===== config.mk =====
export PLATFORM = asap7
export DESIGN_NAME = mii_rx_fcs_check
export DESIGN_NICKNAME = d
export VERILOG_FILES = /design/src/rtl/mii_rx_fcs_check.sv
export SDC_FILE = /design/constraint.sdc
export NUM_CORES = 1
export LEC_CHECK = 0
export BUFFER_PORTS_ARGS = -buffer_cell BUFx2_ASAP7_75t_R
export CAP_MARGIN = 10
export CORE_MARGIN = 1
export CORE_UTILIZATION = 48
export CORNER = WC
export CTS_CLUSTER_SIZE = 24
export DETAILED_ROUTE_END_ITERATION = 16
export GPL_ROUTABILITY_DRIVEN = 0
export PLACE_DENSITY = 0.73
export SLEW_MARGIN = 0
export SYNTH_ARGS = -nofsm -noshare
export SYNTH_HDL_FRONTEND = slang
export SYNTH_SLANG_ARGS = --single-unit

===== constraint.sdc =====
# times in ps, capacitances in fF
create_clock -name clk -period 1320 [get_ports clk]
set_input_delay 66 -clock clk [delete_from_list [all_inputs] [get_ports clk]]
set_output_delay 66 -clock clk [all_outputs]
set_load 5 [all_outputs]

===== src/rtl/mii_rx_fcs_check.sv =====
// mii_rx_fcs_check: MII receive preamble strip, byte assembly, CRC-32 check and FCS removal
module mii_rx_fcs_check (
  input  logic        clk,
  input  logic        rst_n,
  input  logic        rx_dv,
  input  logic        rx_er,
  input  logic [3:0]  rxd,
  output logic [7:0]  out_data,
  output logic        out_valid,
  output logic        out_sof,
  output logic        out_eof,
  output logic        out_good,
  output logic [2:0]  out_status,
  output logic [15:0] out_len,
  output logic        runt_drop
);
  localparam logic [1:0] DISCARD  = 2'd0;
  localparam logic [1:0] IDLE     = 2'd1;
  localparam logic [1:0] PREAMBLE = 2'd2;
  localparam logic [1:0] DATA     = 2'd3;
  localparam logic [31:0] RESIDUE = 32'hDEBB20E3;

  logic [1:0]  state;
  logic [31:0] crc;
  logic [3:0]  low;
  logic        phase;
  logic        first;
  logic        rxer;
  logic [2:0]  fill;
  logic [15:0] cnt;
  logic [7:0]  dl [5];
  logic [7:0]  nb;
  logic        crc_bad;
  logic        rxer_now;

  function automatic logic [31:0] crc_nib(input logic [31:0] c, input logic [3:0] d);
    logic [31:0] r;
    r = c;
    for (int i = 0; i < 4; i++) r = (r >> 1) ^ ((r[0] ^ d[i]) ? 32'hEDB88320 : 32'h0);
    return r;
  endfunction

  assign nb       = {rxd, low};
  assign crc_bad  = crc != RESIDUE;
  assign rxer_now = rxer | rx_er;

  always_ff @(posedge clk or negedge rst_n)
    if (!rst_n) begin
      state      <= DISCARD;
      crc        <= '1;
      low        <= '0;
      phase      <= 1'b0;
      first      <= 1'b0;
      rxer       <= 1'b0;
      fill       <= '0;
      cnt        <= '0;
      for (int i = 0; i < 5; i++) dl[i] <= '0;
      out_data   <= '0;
      out_valid  <= 1'b0;
      out_sof    <= 1'b0;
      out_eof    <= 1'b0;
      out_good   <= 1'b0;
      out_status <= '0;
      out_len    <= '0;
      runt_drop  <= 1'b0;
    end else begin
      out_valid <= 1'b0;
      out_sof   <= 1'b0;
      out_eof   <= 1'b0;
      runt_drop <= 1'b0;
      case (state)
        DISCARD: if (!rx_dv) state <= IDLE;
        IDLE: if (rx_dv) state <= (rxd == 4'h5) ? PREAMBLE : DISCARD;
        PREAMBLE:
          if (!rx_dv) state <= IDLE;
          else if (rxd == 4'hD) begin
            state <= DATA;
            crc   <= '1;
            cnt   <= '0;
            fill  <= '0;
            phase <= 1'b0;
            rxer  <= 1'b0;
            first <= 1'b1;
          end else if (rxd != 4'h5) state <= DISCARD;
        DATA:
          if (rx_dv) begin
            crc   <= crc_nib(crc, rxd);
            rxer  <= rxer_now;
            phase <= ~phase;
            if (!phase) low <= rxd;
            else begin
              // always shift; once five bytes are in, dl[0] is the oldest
              for (int i = 0; i < 4; i++) dl[i] <= dl[i+1];
              dl[4] <= nb;
              fill  <= (fill == 3'd5) ? fill : fill + 3'd1;
              cnt   <= (cnt == 16'hFFFF) ? cnt : cnt + 16'd1;
              if (fill == 3'd5) begin
                out_valid <= 1'b1;
                out_data  <= dl[0];
                out_sof   <= first;
                first     <= 1'b0;
              end
            end
          end else begin
            state <= IDLE;
            if (fill == 3'd5) begin
              out_valid  <= 1'b1;
              out_eof    <= 1'b1;
              out_sof    <= first;
              out_data   <= dl[0];
              out_good   <= !(rxer_now | phase | crc_bad);
              out_status <= {rxer_now, phase, crc_bad};
              out_len    <= (cnt == 16'hFFFF) ? cnt : cnt - 16'd4;
            end else runt_drop <= 1'b1;
          end
        default: state <= DISCARD;
      endcase
    end
endmodule

==> summary.md, run 1 <==
| Metric | Value |
|---|---|
| Status | completed |
| Final cycle utilization of the critical path | a little under half |
| DRC viols | 0 |
| Slew HR | 16.0% |
| Core area | about 200 um2 |
| Sequential share of power | around two fifths |
| Dpl hpwl | around 1100 um |
| Global-route wire length before repair | roughly 2800 um |
| Synth cell types | 36 |
| Crit Path Class | flip-flop to flip-flop |
| Fraction of layout cells with a size suffix above 1 | a little under a third |
| WL final | about 1700 um |
| CTS buffer count | 17 |
| Number of diodes | 0 |
| Largest area contributor in the netlist | DFFASRHQNx1 |
| Sw frac | between 20 and 30% |
| Sink Count | 132 |
| Final global-route overflow total | 0 |
| Routed Antenna Nets | 0 |
| Worst Slack Setup Final | around 700 ps |
| Yosys reg bits | 132 |
| Top-count cell post-synth | DFFASRHQNx1 |
| Post-synth ARST share | 100% |
| IO Pins | 40 |
| Sum of negative setup slack | 0 ps |
| Vias in the first global route | 5720 |
| Clk pwr share | roughly 38% |
| Htree depth | 4 |
| Clk buf depth | 2 |
| CTS tree | built |
| Final std cells w/o fill | 914 |
| Top cell type's share of synthesized area | 51.1% |
| Drt wl/cell | roughly 1.8 um |
| Port Buffer Count | 39 |
| MaxCap Viol Count | 0 |
| Comb pwr share | about 22% |
| Die Span Y | about 16 um |
| DR vias/cell | between 6 and 7 |
| P_sw | roughly 72 uW |
| # setup viols final | 0 |
| P_leak | roughly 1.1 uW |
| Pint | 177 uW |
| Synth Flop Type | DFFASRHQNx1 |
| Setup bufs post-CTS | 0 |
| Mapped cell area | 97.9 um2 |
| Initial DRC Count | ~170 |
| Mean Syn Cell Area | 0.155 um2 |
| Hold Path Class | primary input to asynchronous set/reset pin |
| CP max stage delay | approximately 150 ps |
| Worst Path Buf+Inv | 1 |
| Drt first pass iters | 3 |
| Final net count | 805 |
| Hold_ws | 11.0 ps |
| Final hold vios | 0 |
| Chip Width | roughly 16 um |
| Type of origin of the critical path | flip-flop |
| Worst Skew | roughly 8 ps |
| Area Growth Syn to Fin | 15.6% |
| Pwr Density | 2210 nW/um2 |
| Largest delay share family, worst path | simple AND/OR/NAND/NOR gates |
| Worst IR Drop VDD | 842 uV |
| CP Capture Type | flip-flop |
| Vias | ~6200 |
| Clock slew at reported path FFs | about 23 ps |
| Maximum number of pins on one net before global-route repair | 61 |
| Worst-skew pair later-pin latency | around 120 ps |
| Sequential area share after synthesis | between 50% and 60% |
| Arr. time, crit path | slightly above 700 ps |
| Post-Syn Instances | ~630 |
| Clock root buffer | BUFx4 |
| Final core utilization | between 50% and 60% |
| Placed Instances | ~870 |
| CP Max Fanout | between 50 and 60 |
| GRT Resource Usage Total | between 8 and 9% |
| Data required, critical path | ~1400 ps |
| F_max | 1.59 GHz |
| Filler instances | slightly above 1000 |
| Critical-path top delay cell | DFFASRHQNx1 |
| CP cell instances | NOR2x1 -> AND3x1 -> BUFx3 -> OAI21x1 -> AND2x2 -> OAI22x1 |
| Row cnt | 52 |
| Most frequent cells after synthesis | 132 x DFFASRHQNx1, 69 x INVx1, 60 x AOI21x1 |
| Fin. max-slew vios | 0 |
| Ys Warns | 1 |
| Starting Density | about half |
| Worst slack, placed | 690 ps |
| RSZ-0062 raised after global routing | false |
| Die area | roughly 270 um2 |
| Largest cells by area after synthesis | DFFASRHQNx1 51%, AOI21x1 7.1%, XNOR2x2 6.4% |
| Minimum clock period | ~630 ps |
| Slew @ Worst Pin | between 200 and 300 ps |
layout make-up:
cell class	instances	area (um2)	share of cell area [%]
sequential	132	50.0	44.2
multi-input combinational	390	41.9	37.0
tie	132	5.77	5.10
clock buffer	23	4.37	3.86
timing repair buffer	54	4.18	3.70
inverter	70	3.08	2.72
tap	104	3.03	2.68
clock inverter	9	0.816	0.721
placed cells by master, fill, tap and decap left out, types with 7 or more instances in the layout:
cell type    Yosys  layout
AOI21x1         60      60
OAI21x1         12      12
AND4x1          10      10
BUFx10           0      18
XNOR2x2         39      39
NOR2x1          12      12
AND3x1          30      30
INVx1           69      69
OA21x2          37      37
TIEHIx1          1     132
AND2x2          57      57
DFFASRHQNx1    132     132
XOR2x2           7       7
OR3x1           27      27
OR4x1           17      17
BUFx2           33      50
AO21x1          29      29
NAND2x1         20      20
logic make-up (layout without fill, tap and decap cells):
| logic type | Yosys count | after routing | synth area share, % |
|---|---|---|---|
| XOR/XNOR | 46 | 46 | 7.53 |
| AO/OA/AOI/OAI | 154 | 154 | 17.3 |
| other | 1 | 132 | 0.0447 |
| buffers and inverters | 108 | 156 | 6.10 |
| AND/OR/NAND/NOR | 190 | 190 | 18.0 |
| flip-flops | 132 | 132 | 51.1 |
through the flow:
stage          cell area (um2)  power (uW)
2_1_floorplan              104         149
3_3_place_gp               107         156
3_5_place_dp               107         157
4_1_cts                    113         251
5_1_grt                    113         258
6_report                   113         250
path summary, 6_finish.rpt:
kind / from / endpoint / slack, ps / cells after the start
max: state[0]$_DFFE_PN0P_ / cnt[1]$_DFFE_PN0P_ / 691 / 6
min: rst_n / cnt[12]$_DFFE_PN0P_ / 11 / 4
max reg2reg: state[0]$_DFFE_PN0P_ / cnt[1]$_DFFE_PN0P_ / 691 / 6
min reg2reg: out_len[8]$_DFFE_PN0P_ / out_len[8]$_DFFE_PN0P_ / 81 / 1
max in group asynchronous: rst_n / crc[9]$_DFFE_PN1P_ / 1091 / 5
min in group clk: rx_dv / state[0]$_DFFE_PN0P_ / 13 / 3
sequential cells by signal, summed over array words and instances (netlist names):
signal and cells:
out_status 3, fill 3, phase 1, first 1, out_valid 1, out_good 1
low 4, runt_drop 1, state 2, dl 40, cnt 16, rxer 1
out_data 8, out_eof 1, out_len 16, crc 32, out_sof 1
power by group through the flow:
stage          logic, uW  clock network, uW  registers [uW]
2_1_floorplan       50.0                  0            98.8
3_3_place_gp        54.1                  0             102
3_5_place_dp        54.6                  0             102
4_1_cts             55.4               95.1             100
5_1_grt             58.0               98.8             101
6_report            55.4               94.1             100
what timing repair did:
action                                 4_1_cts  5_1_grt
endpoints found under the hold margin       83        1
hold buffers                                10        1
setup endpoints to repair                    0        0
per-layer routing:
metal  share of wire [%]  GRT usage [%]  vias up  wire (um)
M7                     0              0        -          0
M6                     0              0        0          0
M5                   1.8           1.67        0         29
M4                   8.7           2.63       36        143
M3                    52           16.5      322        862
M2                    37           18.3     3501        615
M1                     -              -     2307          -
tightest hold or removal path: stages:
cell and delay [ps]:
BUFx2 19, BUFx2 23, BUFx2 24, BUFx6f 37
No activity file was read; power rests on OpenSTA's default activity.
==> run 2: changes to the inputs <==
ABC_AREA = 1   (was not set)
clock period = 630 ps   (was 1320 ps; I/O delays follow)
==> run 2 against run 1 <==
Compared with the run above:
- non-clock buffer count grew 13
- clock skew rose by 5.8 ps
- utilization rose by 0.81 points
- first-iteration DRC count increased by 19%
- hold slack got worse by 5.4 ps
- sequential share of layout area fell by 1.8 points
- global-route usage is 0.11 points lower
- synthesized cell count is 6.0% higher
- cell area rose by 4.2%
- setup slack worse by 610 ps
- highest routed layer unchanged
==> summary.md, run 2 <==
| Metric | Value |
|---|---|
| Status | completed |
| Sum of negative setup slack | 0 ps |
| Chip Width | ~16 um |
| WL M2 | roughly 630 um |
| Row cnt | 53 |
| Slew @ Worst Pin | 170 ps |
| Ys Warns | 1 |
| DRC viols | 0 |
| Worst Path Buf+Inv | 3 |
| Die area | ~270 um2 |
| Initial DRC Count | about 200 |
| CP cell instances | INVx2 -> NAND2x2 -> NOR2x2 -> INVx4 -> AOI21x1 -> AOI21x1 -> BUFx3 -> NOR2x2 -> AOI21x1 |
| Vias | 6165 |
| Synth cell types | 33 |
| Post-Syn Instances | 669 |
| Commonest cells after routing, fill and taps aside | 132 x DFFASRHQNx1, 132 x TIEHIx1, 98 x INVx1 |
| Vias in the first global route | a little under 6000 |
| Sequential area share after synthesis | 50.3% |
| Hold Crit Start | rxd[1] |
| Most frequent cells after synthesis | 132 x DFFASRHQNx1, 98 x INVx1, 90 x AO21x1 |
| Hold Path Class | primary input to flip-flop |
| Data required, critical path | approximately 720 ps |
| Global-route wire length before repair | ~2700 um |
| Pwr Density | about 5800 nW/um2 |
| WL final | 1630 um |
| Drt first pass iters | 4 |
| IO Pins | 40 |
| Largest area contributor in the netlist | DFFASRHQNx1 |
| Drt wl/cell | approximately 1.7 um |
| Routed Antenna Nets | 0 |
| CTS buffer count | 17 |
| Slew HR | ~47% |
| Clock root buffer | BUFx4 |
| Final core utilization | approximately 57% |
| Fraction of layout cells with a size suffix above 1 | around a quarter |
| Cell mode on critical path | AOI21x1 |
| Worst IR Drop VDD | approximately 2000 uV |
| Clock slew at reported path FFs | approximately 24 ps |
| Core area | 206 um2 |
| Worst Skew | 13.7 ps |
| Top reg by flops | dl |
| Clk buf depth | 2 |
| Final hold vios | 0 |
| Yosys reg bits | 132 |
| Top-count cell post-synth | DFFASRHQNx1 |
| CP max stage delay | a little under 100 ps |
| Die Span Y | between 15 and 20 um |
| Sink Count | approximately 130 |
| M4 WL | about 110 um |
| Worst-skew pair later-pin latency | approximately 130 ps |
| F_max | approximately 1.8 GHz |
| Htree depth | 4 |
| Arr. time, crit path | between 600 and 700 ps |
| RSZ-0062 raised after global routing | false |
| MaxCap Viol Count | 0 |
| Post-synth ARST share | 100% |
| P_leak | 1.21 uW |
| Mean Syn Cell Area | 0.149 um2 |
| Final global-route overflow total | 0 |
| Fin. max-slew vios | 0 |
| CP Max Fanout | 20 |
| Dpl hpwl | between 1000 and 1500 um |
| Synth Flop Type | DFFASRHQNx1 |
| Maximum number of pins on one net before global-route repair | 58 |
| GRT Resource Usage Total | 7.90% |
| CP Capture Type | flip-flop |
| Critical-path top delay cell | DFFASRHQNx1 |
| CTS tree | built |
| Final cycle utilization of the critical path | between 80% and 90% |
| Max reg flops | 40 |
| Starting Density | 48.4% |
| WL M3 | ~860 um |
| Area Growth Syn to Fin | 18.5% |
| Number of diodes | 0 |
| Top flop regs | dl (40), crc (32) |
| Final net count | 873 |
| Largest delay share family, worst path | simple AND/OR/NAND/NOR gates |
| Port Buffer Count | 39 |
| # setup viols final | 0 |
| Top cell type's share of synthesized area | about half |
| Minimum clock period | 545 ps |
| Type of origin of the critical path | flip-flop |
| Mapped cell area | just under 100 um2 |
| Crit Path Class | flip-flop to flip-flop |
| DR vias/cell | approximately 6.3 |
| Worst setup path start | state[1]$_DFFE_PN0P_ |
| FF-to-FF Start | state[1]$_DFFE_PN0P_ |
| Largest cells by area after synthesis | DFFASRHQNx1 50%, AO21x1 7.9%, NOR2x1 6.6% |
run 2: changes by cell type after synthesis, sizes merged, moves of 17 or more:
cell,previous run,this run
BUF,38,21
AND2,57,12
AO21,29,90
INV,70,104
OR3,27,5
AOI21,60,6
XOR2,7,32
NOR2,12,79
NAND2,20,65
AND3,30,9
XNOR2,39,2
run 2: where the power goes:
part / switching (uW) / leakage, uW / internal (uW)
Sequential: 43.2 / 0.329 / 236
Combinational: 105 / 0.783 / 100
Clock: 94.1 / 0.0990 / 101
run 2: kinds of logic (layout without fill, tap and decap cells):
logic type	Yosys count	after routing	synth area share, %
and+or+nand+nor	190	190	18.3
DFF	132	132	50.3
xor gates and xnor gates	34	34	5.48
buffers and inverters	125	203	6.54
AOI/OAI and AO/OA	187	187	19.3
other	1	132	0.0440
run 2: cell type report:
class                   instances  area, um2
repair buffers                 67       5.29
fillers                      1078       87.7
clock inverters                15       2.74
well taps                     106       3.09
tie cells                     132       5.77
flip-flops and latches        132       50.0
clock buffers                  17       3.37
multi-input cells             411       42.9
inverters                     104       4.69
run 2: final timing paths:
path / to / slack (ps) / cells past startpoint
max in group asynchronous: crc[0]$_DFFE_PN1P_ / 508 / 5
min in group asynchronous: out_len[7]$_DFFE_PN0P_ / 12 / 5
max: cnt[0]$_DFFE_PN0P_ / 85 / 9
min reg2reg: dl[3]$_DFFE_PN0P_ / 74 / 1
max reg2reg: cnt[0]$_DFFE_PN0P_ / 85 / 9
min: dl[5]$_DFFE_PN0P_ / 6 / 4
run 2: repair_timing:
action,CTS,global route
hold buffers,17,1
setup buffers,0,0
endpoints found under the hold margin,74,1
setup endpoints to repair,0,0
run 2: through the flow:
step	setup WS [ps]	total power, uW	instances	cell area, um2	hold WS, ps
floorplan	194	458	800	105	-11.3
global placement	98.0	484	934	110	55.5
detailed placement	87.7	487	934	110	59.3
CTS	84.8	684	983	118	0.472
global route	59.2	705	984	118	0.168
finish	85.1	681	984	118	5.54
run 2: per-layer routing:
layer / global-route usage (%) / up-vias / part of all wire [%]
M7: 0 / - / 0
M6: 0 / 0 / 0
M5: 2.18 / 0 / 2.3
M4: 2.16 / 41 / 6.8
M3: 16.6 / 254 / 53
M2: 17.7 / 3462 / 38
M1: - / 2408 / -
run 2: worst reg2reg max path: stages (launching register included):
cell and delay [ps]:
DFFASRHQNx1 97, INVx2 26, NAND2x2 70, NOR2x2 62, INVx4 35, AOI21x1 48
AOI21x1 25, BUFx3 88, NOR2x2 40, AOI21x1 23
